File: src/rtl/vga_timing_pkg.sv
// Shared 640x480@60 raster geometry, counter sizing helper and flag payload
// used by vga_timing and by display.
package vga_timing_pkg;

  localparam int unsigned VGA_H_ACTIVE = 640;
  localparam int unsigned VGA_H_FP     = 16;
  localparam int unsigned VGA_H_SYNC   = 96;
  localparam int unsigned VGA_H_BP     = 48;
  localparam int unsigned VGA_V_ACTIVE = 480;
  localparam int unsigned VGA_V_FP     = 10;
  localparam int unsigned VGA_V_SYNC   = 2;
  localparam int unsigned VGA_V_BP     = 33;
  localparam int unsigned VGA_CLK_DIV  = 2;
  localparam logic        VGA_SYNC_POL = 1'b0;

  localparam int unsigned COORD_W     = 32;
  localparam int unsigned MIN_CNT_W   = 10;

  // Counters hold at least 10 bits and can always represent the total itself.
  function automatic int unsigned cnt_width(input int unsigned total);
    int unsigned w;
    w = $clog2(total + 1);
    return (w < MIN_CNT_W) ? MIN_CNT_W : w;
  endfunction

  typedef struct packed {
    logic hsync;
    logic vsync;
    logic vnotactive;
    logic frame_start;
  } vga_flags_t;

endpackage

File: src/rtl/pix_ce_gen.sv
// Pixel-rate divider: one-CLK pix_ce strobe every CLK_DIV system clocks.
module pix_ce_gen #(
  parameter int unsigned CLK_DIV = 2
) (
  input  logic CLK,
  input  logic RST,
  output logic pix_ce
);

  localparam int unsigned DIV_W = (CLK_DIV > 1) ? $clog2(CLK_DIV) : 1;
  localparam logic [DIV_W-1:0] DIV_LAST = DIV_W'(CLK_DIV - 1);

  logic [DIV_W-1:0] div_q;
  logic [DIV_W-1:0] div_nxt;

  always_comb begin
    div_nxt = (div_q == DIV_LAST) ? '0 : div_q + DIV_W'(1);
  end

  // Strobe is registered from the next divider value so it tracks div exactly.
  always_ff @(posedge CLK) begin
    if (!RST) begin
      div_q  <= '0;
      pix_ce <= (CLK_DIV == 1);
    end else begin
      div_q  <= div_nxt;
      pix_ce <= (div_nxt == DIV_LAST);
    end
  end

endmodule

File: src/rtl/vga_timing.sv
// Raster timing generator: pixel divider, h/v counters, registered sync,
// blanking and per-frame strobe aligned with the coordinates.
module vga_timing
  import vga_timing_pkg::*;
#(
  parameter int unsigned H_ACTIVE = VGA_H_ACTIVE,
  parameter int unsigned H_FP     = VGA_H_FP,
  parameter int unsigned H_SYNC   = VGA_H_SYNC,
  parameter int unsigned H_BP     = VGA_H_BP,
  parameter int unsigned V_ACTIVE = VGA_V_ACTIVE,
  parameter int unsigned V_FP     = VGA_V_FP,
  parameter int unsigned V_SYNC   = VGA_V_SYNC,
  parameter int unsigned V_BP     = VGA_V_BP,
  parameter int unsigned CLK_DIV  = VGA_CLK_DIV,
  parameter logic        SYNC_POL = VGA_SYNC_POL
) (
  input  logic               CLK,
  input  logic               RST,
  output logic [COORD_W-1:0] col,
  output logic [COORD_W-1:0] row,
  output logic               vnotactive,
  output logic               hsync,
  output logic               vsync,
  output logic               pix_ce,
  output logic               frame_start
);

  localparam int unsigned H_TOTAL = H_ACTIVE + H_FP + H_SYNC + H_BP;
  localparam int unsigned V_TOTAL = V_ACTIVE + V_FP + V_SYNC + V_BP;
  localparam int unsigned H_W     = cnt_width(H_TOTAL);
  localparam int unsigned V_W     = cnt_width(V_TOTAL);

  localparam logic [H_W-1:0] H_LAST   = H_W'(H_TOTAL - 1);
  localparam logic [V_W-1:0] V_LAST   = V_W'(V_TOTAL - 1);
  localparam logic [H_W-1:0] H_VIS    = H_W'(H_ACTIVE);
  localparam logic [V_W-1:0] V_VIS    = V_W'(V_ACTIVE);
  localparam logic [H_W-1:0] HS_START = H_W'(H_ACTIVE + H_FP);
  localparam logic [H_W-1:0] HS_END   = H_W'(H_ACTIVE + H_FP + H_SYNC);
  localparam logic [V_W-1:0] VS_START = V_W'(V_ACTIVE + V_FP);
  localparam logic [V_W-1:0] VS_END   = V_W'(V_ACTIVE + V_FP + V_SYNC);

  logic [H_W-1:0] col_q, col_nxt;
  logic [V_W-1:0] row_q, row_nxt;
  vga_flags_t     flags_q, flags_nxt;
  logic           wrap_c;

  pix_ce_gen #(.CLK_DIV(CLK_DIV)) u_pix_ce_gen (
    .CLK    (CLK),
    .RST    (RST),
    .pix_ce (pix_ce)
  );

  // Next coordinates; flags decode from them so they land on the same edge.
  always_comb begin
    col_nxt = col_q;
    row_nxt = row_q;
    wrap_c  = 1'b0;
    if (pix_ce) begin
      if (col_q == H_LAST) begin
        col_nxt = '0;
        if (row_q == V_LAST) begin
          row_nxt = '0;
          wrap_c  = 1'b1;
        end else begin
          row_nxt = row_q + V_W'(1);
        end
      end else begin
        col_nxt = col_q + H_W'(1);
      end
    end

    flags_nxt.hsync       = ((col_nxt >= HS_START) && (col_nxt < HS_END)) ? SYNC_POL : ~SYNC_POL;
    flags_nxt.vsync       = ((row_nxt >= VS_START) && (row_nxt < VS_END)) ? SYNC_POL : ~SYNC_POL;
    flags_nxt.vnotactive  = (col_nxt >= H_VIS) || (row_nxt >= V_VIS);
    flags_nxt.frame_start = wrap_c;
  end

  always_ff @(posedge CLK) begin
    if (!RST) begin
      col_q                 <= '0;
      row_q                 <= '0;
      flags_q.hsync         <= ~SYNC_POL;
      flags_q.vsync         <= ~SYNC_POL;
      flags_q.vnotactive    <= 1'b0;
      flags_q.frame_start   <= 1'b0;
    end else begin
      col_q   <= col_nxt;
      row_q   <= row_nxt;
      flags_q <= flags_nxt;
    end
  end

  assign col         = COORD_W'(col_q);
  assign row         = COORD_W'(row_q);
  assign hsync       = flags_q.hsync;
  assign vsync       = flags_q.vsync;
  assign vnotactive  = flags_q.vnotactive;
  assign frame_start = flags_q.frame_start;

endmodule

File: config.mk
export PLATFORM = asap7
export DESIGN_NAME = vga_timing
export DESIGN_NICKNAME = d
export VERILOG_FILES = /design/src/rtl/vga_timing_pkg.sv /design/src/rtl/pix_ce_gen.sv /design/src/rtl/vga_timing.sv
export SDC_FILE = /design/constraint.sdc
export NUM_CORES = 1
export LEC_CHECK = 0
export ABC_CLOCK_PERIOD_IN_PS = 800
export BUFFER_PORTS_ARGS = -buffer_cell BUFx2_ASAP7_75t_R
export CAP_MARGIN = 10
export CORE_MARGIN = 0.5
export CORE_UTILIZATION = 30
export CORNER = TC
export CTS_CLUSTER_DIAMETER = 15
export DETAILED_ROUTE_END_ITERATION = 8
export GPL_TIMING_DRIVEN = 0
export SETUP_SLACK_MARGIN = 20.0
export SLEW_MARGIN = 20
export SYNTH_ARGS = -nofsm -noshare
export SYNTH_HDL_FRONTEND = slang
export SYNTH_SLANG_ARGS = --single-unit
File: constraint.sdc
# times in ps, capacitances in fF
create_clock -name CLK -period 800 [get_ports CLK]
set_input_delay 80 -clock CLK [delete_from_list [all_inputs] [get_ports CLK]]
set_output_delay 80 -clock CLK [all_outputs]
set_load 0.5 [all_outputs]
---- Word-level counts from Yosys, hierarchy flattened ----
Index checks and enable logic that the tools add are counted.
cells by class
  div/mod/pow operators ................... 0
  $mul .................................... 0
  bitwise logic cells ..................... 1
  mux-type cells .......................... 8
  equal/unequal tests ..................... 2
  reduce and logical (&&, ||, !) cells .... 5
  shift operators ......................... 0
  $lt $le $gt $ge ......................... 6
  add/subtract/negate cells ............... 3
operators by type and width
  cell                                                         count
  2-to-1 mux 10 bit                                            5
  adder 10 x 1 -> 10 bit, second input constant                2
  == test 10 bit, second input constant                        2
  >= comparator 10 bit, second input constant                  2
  >= comparator 10 x 9 -> 1 bit, second input constant         2
  less-than comparator 10 bit, second input constant           1
  less-than comparator 10 x 9 -> 1 bit, second input constant  1
  2-to-1 mux 1 bit                                             3
  AND reduction 3 bit                                          1
  logical AND 1 bit                                            2
  OR reduction 2 bit                                           1
  adder 1 bit, second input constant                           1
  logical OR 1 bit                                             1
  inverter 1 bit                                               1
word-level totals
  bits in read-only memories .............. 0
  input bits .............................. 2
  memories ................................ 0
  latch bits .............................. 0
  flip-flop bits (word level) ............. 25
  output and inout port bits .............. 69
  word-level logic and storage cells ...... 32
  bits in writable memories ............... 0

---- Logic depth before layout (Yosys ltp) ----
Gate-level depths: netlist of run 1.
  word-level depth ........................ 7
  gate-level depth with buffers ........... 7
  gate-level depth less buffers ........... 6

---- Modules after synthesis ----
From an unflattened synthesis of run 1, not the netlist that was laid out.
second synthesis, totals
  cells, all modules ...................... 193
  area, all modules ....................... 21.520 sq um
modules (own cells, without submodules)
  module      seq. area each (sq um)  area an instance (sq um)  cells each  instances
  vga_timing  6.998                   21.039                    190         1
  pix_ce_gen  0.292                   0.481                     3           1

---- Worst setup path before layout of run 1 ----
Ideal clock, no wire load.
  path kind ............................... reg2reg
  from .................................... register col_q[8]
  to ...................................... register, netlist name vnotactive
  path buffers ............................ 1
  cell stages (with the launch flop) ...... 8
  library setup time ...................... 17.7 ps
  data required time ...................... 782.3 ps
  arrival time ............................ 278.3 ps
  period minus slack after synthesis ...... 296.0 ps
  setup slack ............................. 504.0 ps
  cell sequence ........................... DFFHQNx1 > BUFx6f > OR2x2 > OR4x2 > OR4x1 > XNOR2x2 > AND5x1 > OR3x1
on the way
  cells in the longest elaborated chain, start to end .. 5
  elaborated cells between the ends (all ways) .. 9
  classes of those cells .................. 1 x add/sub; 2 x order compare; 1 x eq/ne; 4 x mux; 1 x reduce/logical
ends and longest elaborated chain
  item                                                                   line                                text
  start, declared                                                        vga_timing.sv:42                    logic [H_W-1:0] col_q, col_nxt;
  start signal, assigned                                                 vga_timing.sv:87                    col_q <= col_nxt;
  adder 10 x 1 -> 10 bit or == test 10 bit (tied branches)               vga_timing.sv:68, vga_timing.sv:59
  2-to-1 mux 10 bit                                                      vga_timing.sv:59                    if (col_q == H_LAST) begin
  2-to-1 mux 10 bit                                                      vga_timing.sv:58                    if (pix_ce) begin
  >= comparator 10 bit or >= comparator 10 x 9 -> 1 bit (tied branches)  vga_timing.sv:74                    flags_nxt.vnotactive = (col_nxt >= H_VIS) || (row_nxt >= V_VIS);
  logical OR 1 bit (*)                                                   vga_timing.sv:74
Mark *: on every way between the ends. The rest lies on a longest branch, timed or not.
A chain may end at the register's enable or synchronous reset.

---- Final worst setup path of run 1 ----
  from .................................... register col_q[3]
  to ...................................... register, netlist name vsync
on the way
  cells in the longest elaborated chain, start to end .. 6
  elaborated cells between the ends (all ways) .. 7
  classes of those cells .................. 2 x order compare; 1 x eq/ne; 3 x mux; 1 x reduce/logical
ends and longest elaborated chain
  item                                                                                   line              text
  == test 10 bit (*)                                                                     vga_timing.sv:59
  2-to-1 mux 10 bit (*)                                                                  vga_timing.sv:59
  2-to-1 mux 10 bit (*)                                                                  vga_timing.sv:58
  >= comparator 10 x 9 -> 1 bit or less-than comparator 10 x 9 -> 1 bit (tied branches)  vga_timing.sv:73  flags_nxt.vsync = ((row_nxt >= VS_START) && (row_nxt < VS_END)) ? SYNC_POL : ~SYNC_POL;
  logical AND 1 bit (*)                                                                  vga_timing.sv:73
  2-to-1 mux 1 bit (*)                                                                   vga_timing.sv:73
Marks and branches as above.

==> impl_results.md, run 1 <==
* Required time worst endpoint at 853 ps
* Drt initial violations at 15
* # diodes at 0
* RD Place Congestion at 0.528
* Fmax achieved at 3130 MHz
* Most common cell in the netlist: BUFx2
* CP Capture Type: register
* Worst setup path class: reg -> reg
* Count of final max-slew check failures at 0
* Most frequent cells after synthesis: BUFx2 (48), INVx1 (29), DFFHQNx1 (25)
* Routed vias at 1635
* Final hold violation count at 0
* Final setup skew at 7.23 ps
* Num Clock Sinks at 25
* Maxcap violations at 0
* Crit start category: register
* H-tree levels at 1
* Hpwl dp at 323 µm
* Clock buffer depth at 2
* Critical path's slowest cell: DFFHQNx1
* Largest net degree at the start of global routing at 16
* P&R area growth vs syn at 28.3%
* PwrDens at 2590 nW/µm²
* Critical path arrival at 372 ps
* Post-CTS sizing at 0
* Cell-internal power at 0.0574 mW
* Max VDD drop at 729 µV
* FF+latch count, synth at 25
* Worst-path fanout max at 10
* Die area at 91.5 µm²
* Clock root buffer: BUFx2
* Relative slew slack at 0.823
* Final Hold Slack at 64.4 ps
* Power share of the combinational group at 0.094
* TNS Setup at 0 ps
* Leakage at 28.5 nW
* Cell row count at 31
* FF/Latch Area at 7.29 µm²
* Seq/Total Area, Yosys at 0.331
* Top Ports at 71
* Final-report setup violation count at 0
* Synth area leader: DFFHQNx1
* Total number of yosys warnings at 1
* Switch share at 0.216
* Tcrit/Tclk final at 0.399
* Die height at 9.57 µm
* Fraction of layout cells with a size suffix above 1 at 0.396
* Yosys top cell area share at 0.331
* CTS Buf Count at 3
* Post-synthesis cell count at 197
* Top_reg_cell synth: DFFHQNx1
* Setup Buffers After CTS at 0
* Drt pass-1 iters at 3
* CTS hold repair buffers at 0
* Core area at 71.0 µm²
* Post-route ant nets at 0
* Grt total ovfl at 0
* Grt M3 use at 0.0988
* Final Critical Period at 319 ps
* Synth Cell Area at 22.0 µm²
* CTS tree: built
* Gr busiest metal: M2
* Mapped Avg Cell Area at 0.112 µm²
* RSZ-0062 raised after global routing: false
* Final instance area at 28.3 µm²
* Net switching power at 0.0158 mW
* Global router's overall resource usage at 0.0531
* Clock power frac at 0.392
* Register share of total power at 0.514
* Via density at 4.92
* Status: finished clean
* Drc violations at 0
* Synth async-reset ratio at 0
* Clock Latency Late Sink at 54 ps
* Number of global-route vias before repair at 1480
* GR Util M4 at 0.0152
* Die W at 9.57 µm
* Hold Crit Class: in -> reg
* Post-Route WL at 396 µm
* Placed instance area at 27.6 µm²
* GR Util M2 at 0.120
* Area of the multi-input gates at 9.77 µm²
* Synth cell types at 26
* Fillcell total at 407
* Worst-Margin Slew at 56.7 ps
* Final layout net count at 273
* Avg WL per Cell at 1.19 µm
* Delay of the slowest critical-path stage at 76 ps
* First-pass GRT wire length at 614 µm
* I/O Buffers at 26
* Worst-path clk slew at 50 ps
* Starting Density at 0.310
* Top cell by count, worst path: OR4x1
* Main area contributors after synthesis: DFFHQNx1 (33%), BUFx2 (16%), INVx1 (5.8%)
* Worst path cell trace: OR5x1, BUFx2, OR3x1, XNOR2x1, OR4x1, OR4x1
[per-layer routing]
metal | wire, µm | part of all wire | vias to the layer above
M3 | 172 | 0.43 | 109
M2 | 160 | 0.40 | 797
M7 | 0 | 0 | -
M5 | 21 | 0.053 | 0
M6 | 0 | 0 | 0
M4 | 42 | 0.11 | 34
M1 | - | - | 695
[metrics by stage]
step                      utilization  total power, mW  std cells  setup WS (ps)
after floorplan                     -           0.0452        240            504
after global placement          0.389           0.0461        328            484
after detailed placement        0.389           0.0461        328            482
after CTS                       0.398           0.0731        332            481
after global routing            0.398           0.0748        332            473
final                           0.398           0.0732        332            481
[placed cells by master, fill, tap and decap left out, types with 2 or more instances in the layout]
master	instances
BUFx2	77
TIELOx1	44
INVx1	29
DFFHQNx1	25
OR3x1	12
AND2x2	10
NAND2x1	8
AND3x1	8
XNOR2x2	7
AND4x1	7
OR4x1	6
NOR2x1	6
AND5x1	4
OR5x1	3
OR2x2	3
AO21x1	3
OAI21x1	3
XNOR2x1	3
OA211x2	3
OA21x2	2
[final timing paths]
kind                        from                  end  slack, ps  cells past startpoint
max          col_q[3]$_SDFF_PN0_     vsync$_SDFF_PN1_        481                      6
min                          RST  row_q[2]$_SDFF_PN0_         64                      3
max reg2reg  col_q[3]$_SDFF_PN0_     vsync$_SDFF_PN1_        481                      6
min reg2reg  row_q[8]$_SDFF_PN0_  row_q[8]$_SDFF_PN0_         71                      2
[cell type report]
class,count,share of cell area
inverter,29,0.0449
sequential,25,0.258
tap,62,0.0640
multi-input combinational,93,0.346
tie,44,0.0681
buffer,49,0.129
clock buffer,4,0.0232
timing repair buffer,26,0.0671
[sequential cells by signal, summed over array words and instances, names as in the netlist]
signal and count:
col_q 10, u_pix_ce_gen.div_q 1, frame_start 1, row_q 10, vsync 1, vnotactive 1
hsync 1
[cells by family (layout without fill, tap and decap cells)]
group / count (synthesis) / in the layout / share of synthesized area
xor+xnor: 11 / 11 / 0.0821
simple gates: 70 / 70 / 0.303
flops: 25 / 25 / 0.331
buf+inv: 78 / 108 / 0.223
other cells: 1 / 44 / 0.00199
compound gates: 12 / 12 / 0.0583
[worst max-delay path: cells and delay by family, from the launching register on]
| family | cells | cell delay (ps) |
|---|---|---|
| DFF | 1 | 76 |
| and+or+nand+nor | 4 | 175 |
| xor gates and xnor gates | 1 | 27 |
| buffers and inverters | 1 | 38 |
[power groups by stage]
stage / clock (mW) / combinational, mW / sequential, mW
floorplan: 0 / 0.00594 / 0.0393
global placement: 0 / 0.00669 / 0.0394
detailed placement: 0 / 0.00670 / 0.0394
CTS: 0.0288 / 0.00671 / 0.0377
global route: 0.0297 / 0.00734 / 0.0377
finish: 0.0287 / 0.00688 / 0.0377
Note: power is estimated with default switching activity, not from simulation.
==> run 2, diff against run 1 <==
Settings changed: ABC_AREA set to 1, ABC_CLOCK_PERIOD_IN_PS 800 to 280.
Clock period 800 ps to 280 ps, I/O delays scaled along.
==> run 2 against run 1 <==
Setup slack worse by 470 ps; core utilization fell by 0.43 points; global-route usage decreased by 0.18 points; wire length rose by 18%; clock skew is 3.0 ps lower; synthesized cell count is 21% higher; fmax increased by 18%; first-iteration DRC count increased by 67%; die area up 23%; area after synthesis increased by 26%; sequential share of layout area down 5.2 points; non-clock buffer count increased by 16; largest cell class unchanged; largest power group unchanged; highest routed layer unchanged.
==> impl_results.md, run 2 <==
* Worst-path clk slew at 43 ps (-7 ps)
* Required time worst endpoint at 316 ps (-536 ps)
* H-tree levels at 1 (unchanged)
* Worst path cell trace: INVx3, NAND2x1, NOR3x2, NAND3x2, NOR2x2, NOR2x1, NAND3x1, NOR2x1, NAND3x1
* Grt total ovfl at 0 (unchanged)
* Total number of yosys warnings at 1 (unchanged)
* Final core utilization at 0.394 (-0.00433)
* Final hold violation count at 0 (unchanged)
* Fraction of the mapped netlist area in simple logic gates at 0.421 (+0.118)
* Worst-Margin Slew at 57.0 ps (+0.373 ps)
* First-pass GRT wire length at 737 µm (+20%)
* Clock power frac at 0.266 (-0.126)
* Drt initial violations at 25 (+10)
* Fraction of layout cells with a size suffix above 1 at 0.446 (+0.0502)
* Worst-path fanout max at 5 (-5)
* Top Ports at 71 (unchanged)
* Synth Cell Area at 27.7 µm² (+26%)
* Power share of the combinational group at 0.131 (+0.037)
* Drt pass-1 iters at 2 (-1)
* Critical path's slowest cell: DFFHQNx2
* Final layout net count at 330 (+21%)
* Clock Latency Late Sink at 51 ps (-3 ps)
* Synth area leader: DFFHQNx1
* Net switching power at 0.0451 mW (+190%)
* TNS Setup at 0 ps (unchanged)
* I/O Buffers at 25 (-3.8%)
* Delay of the slowest critical-path stage at 84 ps (+7 ps)
* Hpwl dp at 384 µm (+19%)
* CP Capture Type: register
* Design Power at 0.177 mW (+140%)
* Top_reg_cell synth: DFFHQNx1
* Switch share at 0.254 (+0.0385)
* CP top delay family: simple AND/OR/NAND/NOR gates
* Largest net degree at the start of global routing at 14 (-2)
* Routed vias at 1867 (+14%)
* RSZ-0062 raised after global routing: true
* CTS Buf Count at 3 (unchanged)
* Seq/Total Area, Yosys at 0.263 (-0.0681)
* Largest family of logic cells by synthesized area: simple AND/OR/NAND/NOR gates
* Setup WS pre-CTS at 3.52 ps (-479 ps)
* Starting Density at 0.307 (-0.00339)
* Post-route ant nets at 0 (unchanged)
* CTS tree: built
* Final-report setup violation count at 0 (unchanged)
* CP bufs+invs at 1 (unchanged)
* Critical path arrival at 307 ps (-65 ps)
* Main area contributors after synthesis: DFFHQNx1 (26%), BUFx2 (12%), NAND3x1 (8.1%)
* Synth cell types at 28 (+7.7%)
* Post-synthesis compound-gate area fraction at 0.103 (+0.0443)
* Post-synthesis cell count at 238 (+21%)
* Adder-cell share of the synthesized area at 0 (unchanged)
* XOR/XNOR Fraction of Synth Area at 0.0116 (-0.0705)
* Num Clock Sinks at 25 (unchanged)
* Via density at 4.70 (-4.5%)
* Post-Route WL at 466 µm (+18%)
* Avg WL per Cell at 1.17 µm (-1.6%)
* Finished Layout Cells at 397 (+20%)
* Cell-internal power at 0.132 mW (+130%)
* Yosys top cell area share at 0.263 (-0.0681)
* Commonest cells after routing, fill and taps aside: BUFx2 (76), TIELOx1 (44), INVx1 (25)
* RD Place Congestion at 0.529 (+0.17%)
* Die area at 113 µm² (+23%)
* Most frequent cells after synthesis: BUFx2 (46), DFFHQNx1 (25), INVx1 (25)
* Core area at 90.3 µm² (+27%)
* # diodes at 0 (unchanged)
* Final setup skew at 4.25 ps (-2.98 ps)
* Status: finished clean
* Worst setup path class: reg -> reg
* Placed instance area at 33.5 µm² (+21%)
* Max VDD drop at 1560 µV (+110%)
* Cell row count at 35 (+13%)
* Clock buffer depth at 2 (unchanged)
* Number of global-route vias before repair at 1736 (+17%)
* Crit start category: register
* Most common cell in the netlist: BUFx2
* Final Hold Slack at 17.1 ps (-47.3 ps)
* Largest regs: col_q: 10 flops, row_q: 10 flops
* Clock root buffer: BUFx2
* Die height at 10.6 µm (+11%)
* Tcrit/Tclk final at 0.965 (+0.566)
* Drc violations at 0 (unchanged)
* FF+latch count, synth at 25 (unchanged)
* Leakage at 34.6 nW (+21%)
* Mapped Avg Cell Area at 0.116 µm² (+4.2%)
* PnR worst setup slack at 9.88 ps (-471 ps)
* PwrDens at 4990 nW/µm² (+92%)
* Global router's overall resource usage at 0.0513 (-0.00176)
* P&R area growth vs syn at 28.4% (about the same)
* Final Critical Period at 270 ps (-49.2 ps)
* Placed cell count at 376 (+15%)
* Register share of total power at 0.603 (+0.089)
* Count of final max-slew check failures at 0 (unchanged)
* Commonest non-fill, non-tap cell in the layout: BUFx2
* Maxcap violations at 0 (unchanged)
* Hold Crit Class: in -> reg
* Synth async-reset ratio at 0 (unchanged)
* Final instance area at 35.6 µm² (+26%)
* Die W at 10.6 µm (+11%)
* Relative slew slack at 0.822 (-0.00117)
* Fmax achieved at 3700 MHz (+18%)
## run 2: worst min-delay path: cells and delay by family
kind | cells | cell delay (ps)
simple gates | 1 | 20
buf+inv | 2 | 40
## run 2: final cells by class
cell class	count	area (µm²)
timing repair buffer	42	3.30
tap	70	2.04
sequential	25	7.32
multi-input combinational	127	15.2
inverter	36	1.81
clock buffer	4	0.292
buffer	49	3.73
tie	44	1.92
fill	465	54.7
## run 2: power by group through the flow
stage	sequential [mW]	combinational (mW)	clock [mW]
2_1_floorplan	0.112	0.0200	0
3_3_place_gp	0.112	0.0222	0
3_5_place_dp	0.112	0.0222	0
4_1_cts	0.107	0.0229	0.0485
5_1_grt	0.107	0.0249	0.0510
6_report	0.107	0.0232	0.0472
## run 2: routing by layer
metal | up-vias | wire, µm | GRT usage
M7 | - | 0 | 0
M6 | 0 | 0 | 0
M5 | 0 | 26 | 0.0237
M4 | 39 | 29 | 0.0135
M3 | 80 | 211 | 0.0983
M2 | 929 | 199 | 0.116
M1 | 819 | - | -
## run 2: what timing repair did
item,in CTS,in global routing
setup endpoints to repair,6,7
endpoints found under the hold margin,2,0
setup buffers,14,2
hold buffers,1,0
gates resized for setup,5,2
pin swaps,14,3
## run 2: worst paths after layout
kind | end | slack [ps] | start | depth (start not counted)
min reg2reg | u_pix_ce_gen.div_q$_SDFF_PP0_ | 80 | u_pix_ce_gen.div_q$_SDFF_PP0_ | 2
max | vsync$_SDFF_PN1_ | 10 | col_q[4]$_SDFF_PN0_ | 9
max reg2reg | vsync$_SDFF_PN1_ | 10 | col_q[4]$_SDFF_PN0_ | 9
min | row_q[7]$_SDFF_PN0_ | 17 | RST | 3
## run 2: cell families after synthesis
logic type             count (synthesis)
other                                  1
AO/OA/AOI/OAI                         25
AND/OR/NAND/NOR                      100
buffers and inverters                 85
XOR/XNOR                               2
flip-flops                            25
==> run 3, diff against run 2 <==
Settings changed: BUFFER_PORTS_ARGS -buffer_cell BUFx2_ASAP7_75t_R to not set, DONT_BUFFER_PORTS set to 1.
==> run 3 against run 2 <==
Worst hold slack lost 3.2 ps; fmax shrank 1.8%; clock power grew 28%; final cell count shrank 3.5%; non-clock buffer count shrank 14; power grew 7.5%; via count shrank 2.7%; wire length grew 3.9%; sequential cell count is the same; largest power group unchanged.
==> impl_results.md, run 3 (synthesis gave the netlist of run 2 again) <==
* H-tree levels at 1 (unchanged)
* CP bufs+invs at 2 (+1)
* Cell row count at 35 (unchanged)
* Count of final max-slew check failures at 0 (unchanged)
* Largest net degree at the start of global routing at 15 (+1)
* Fmax achieved at 3630 MHz (-1.8%)
* Routed vias at 1817 (-2.7%)
* Critical path's slowest cell: DFFHQNx1
* Drc violations at 0 (unchanged)
* Avg WL per Cell at 1.26 µm (+7.7%)
* Die area at 113 µm² (unchanged)
* Placed instance area at 31.6 µm² (-5.4%)
* Hold Startpoint: RST
* CTS Buf Count at 3 (unchanged)
* Worst-path clk slew at 48 ps (+5 ps)
* Die height at 10.6 µm (unchanged)
* Worst path cell trace: BUFx3, NAND2x1, NOR3x2, NAND3x2, OAI21x1, NAND2x1, BUFx3, NAND3x1, AOI21x1
* Tcrit/Tclk final at 0.983 (+0.0179)
* Delay of the slowest critical-path stage at 68 ps (-15 ps)
* Drt initial violations at 18 (-28%)
* Path depth of the worst reg2reg path at 9 (unchanged)
* Final Critical Period at 275 ps (+5.00 ps)
* Final hold violation count at 0 (unchanged)
* Fraction of layout cells with a size suffix above 1 at 0.428 (-0.0184)
* Top Ports at 71 (unchanged)
* First-pass GRT wire length at 748 µm (+1.5%)
* R2r endpoint: vnotactive$_SDFF_PN0_
* Hold EP: row_q[7]$_SDFF_PN0_
* Worst-Margin Slew at 56.4 ps (-0.638 ps)
* Worst-path fanout max at 4 (-1)
* Leakage at 34.4 nW (-0.45%)
* CP Capture Type: register
* Final instance area at 35.2 µm² (-1.1%)
* Fillcell total at 461 (-0.86%)
* Clock buffer depth at 2 (unchanged)
* Max VDD drop at 2100 µV (+34%)
* I/O Buffers at 0 (-100%)
* FF-to-FF Start: col_q[7]$_SDFF_PN0_
* Post-Route WL at 484 µm (+3.9%)
* Final setup skew at 6.46 ps (+2.21 ps)
* Required time worst endpoint at 316 ps (about the same)
* # diodes at 0 (unchanged)
* Final core utilization at 0.390 (-0.00420)
* Num Clock Sinks at 25 (unchanged)
* Post-route ant nets at 0 (unchanged)
* Area of the multi-input gates at 15.4 µm² (+1.4%)
* RD Place Congestion at 0.535 (+1.1%)
* Final-report setup violation count at 0 (unchanged)
* Crit start category: register
* M2 WL at 183 µm (-8.0%)
* Commonest cells after routing, fill and taps aside: BUFx2 (50), TIELOx1 (44), BUFx3 (26)
* CTS tree: built
* Core area at 90.3 µm² (unchanged)
* Drt pass-1 iters at 4 (+2)
* Critical path arrival at 311 ps (+4 ps)
* Grt total ovfl at 0 (unchanged)
* Commonest non-fill, non-tap cell in the layout: BUFx2
* R2R Setup Slk at 5 ps (-5 ps)
* Hold Crit Class: in -> reg
* Hold depth at 3 (unchanged)
* Largest regs: col_q: 10 flops, row_q: 10 flops
* Design Power at 0.191 mW (+7.5%)
* Maxcap violations at 0 (unchanged)
* Via density at 4.74 (+0.88%)
* Number of global-route vias before repair at 1695 (-2.4%)
* Final layout net count at 316 (-4.2%)
* Die W at 10.6 µm (unchanged)
* Clock root buffer: BUFx2
* Clock Latency Late Sink at 52 ps (+2 ps)
* Starting Density at 0.307 (unchanged)
* CP top delay family: simple AND/OR/NAND/NOR gates
* M3 WL at 220 µm (+4.3%)
* RSZ-0062 raised after global routing: true
* M4 WL at 51 µm (+76%)
* FF/Latch Area at 7.32 µm² (unchanged)
* Status: finished clean
* PwrDens at 5420 nW/µm² (+8.7%)
* Worst setup path class: reg -> reg
* Hpwl dp at 381 µm (-0.91%)
* P&R area growth vs syn at 27.0%
* Relative slew slack at 0.824 (+0.00199)
* Global router's overall resource usage at 0.0529 (+0.00154)
-- run 3: worst max path at each step --
stage | endpoint | depth (start not counted) | from | slack (ps)
after floorplan | vsync$_SDFF_PN1_ | 8 | col_q[6]$_SDFF_PN0_ | 23
after global placement | vsync$_SDFF_PN1_ | 8 | col_q[6]$_SDFF_PN0_ | 4
after detailed placement | vsync$_SDFF_PN1_ | 9 | col_q[0]$_SDFF_PN0_ | 6
after CTS | vsync$_SDFF_PN1_ | 9 | col_q[5]$_SDFF_PN0_ | 4
after global routing | vsync$_SDFF_PN1_ | 8 | col_q[0]$_SDFF_PN0_ | -4
final | vnotactive$_SDFF_PN0_ | 9 | col_q[7]$_SDFF_PN0_ | 5
-- run 3: tightest hold or removal path, stage by stage --
cell and delay, ps:
BUFx2 15, BUFx2 26, AND3x1 20
-- run 3: metal layers --
layer,track usage,part of all wire,vias up
M1,-,-,790
M2,0.114,0.38,883
M3,0.102,0.45,102
M4,0.0204,0.11,42
M5,0.0222,0.060,0
M6,0,0,0
M7,0,0,-
-- run 3: through the flow --
step / setup WS (ps) / hold slack (ps) / TNS, ps / std cells
2_1_floorplan: 22.9 / 57.6 / 0 / 281
3_3_place_gp: 4.01 / 64.0 / 0 / 351
3_5_place_dp: 5.64 / 63.8 / 0 / 351
4_1_cts: 3.87 / 14.4 / 0 / 375
5_1_grt: -3.70 / 13.5 / -7.08 / 383
6_report: 4.88 / 13.9 / 0 / 383
-- run 3: layout make-up --
type,count,area share
Timing Repair Buffer,28,0.0725
Multi-Input combinational cell,127,0.437
Tap cell,70,0.0580
Sequential cell,25,0.208
Buffer,49,0.106
Clock buffer,4,0.0120
Tie cell,44,0.0547
Inverter,36,0.0518
-- run 3: power by group --
part	switching [mW]	internal, mW
clock network	0.0341	0.0261
logic	0.0117	0.0124
registers	0.00100	0.106
total	0.0468	0.144
-- run 3: what timing repair did --
item	CTS	global route
endpoints found under the setup margin	7	6
pin swaps	19	15
resized for setup	8	3
hold buffers	1	0
hold endpoints to repair	2	0
setup buffers	19	8
gates cloned	0	0
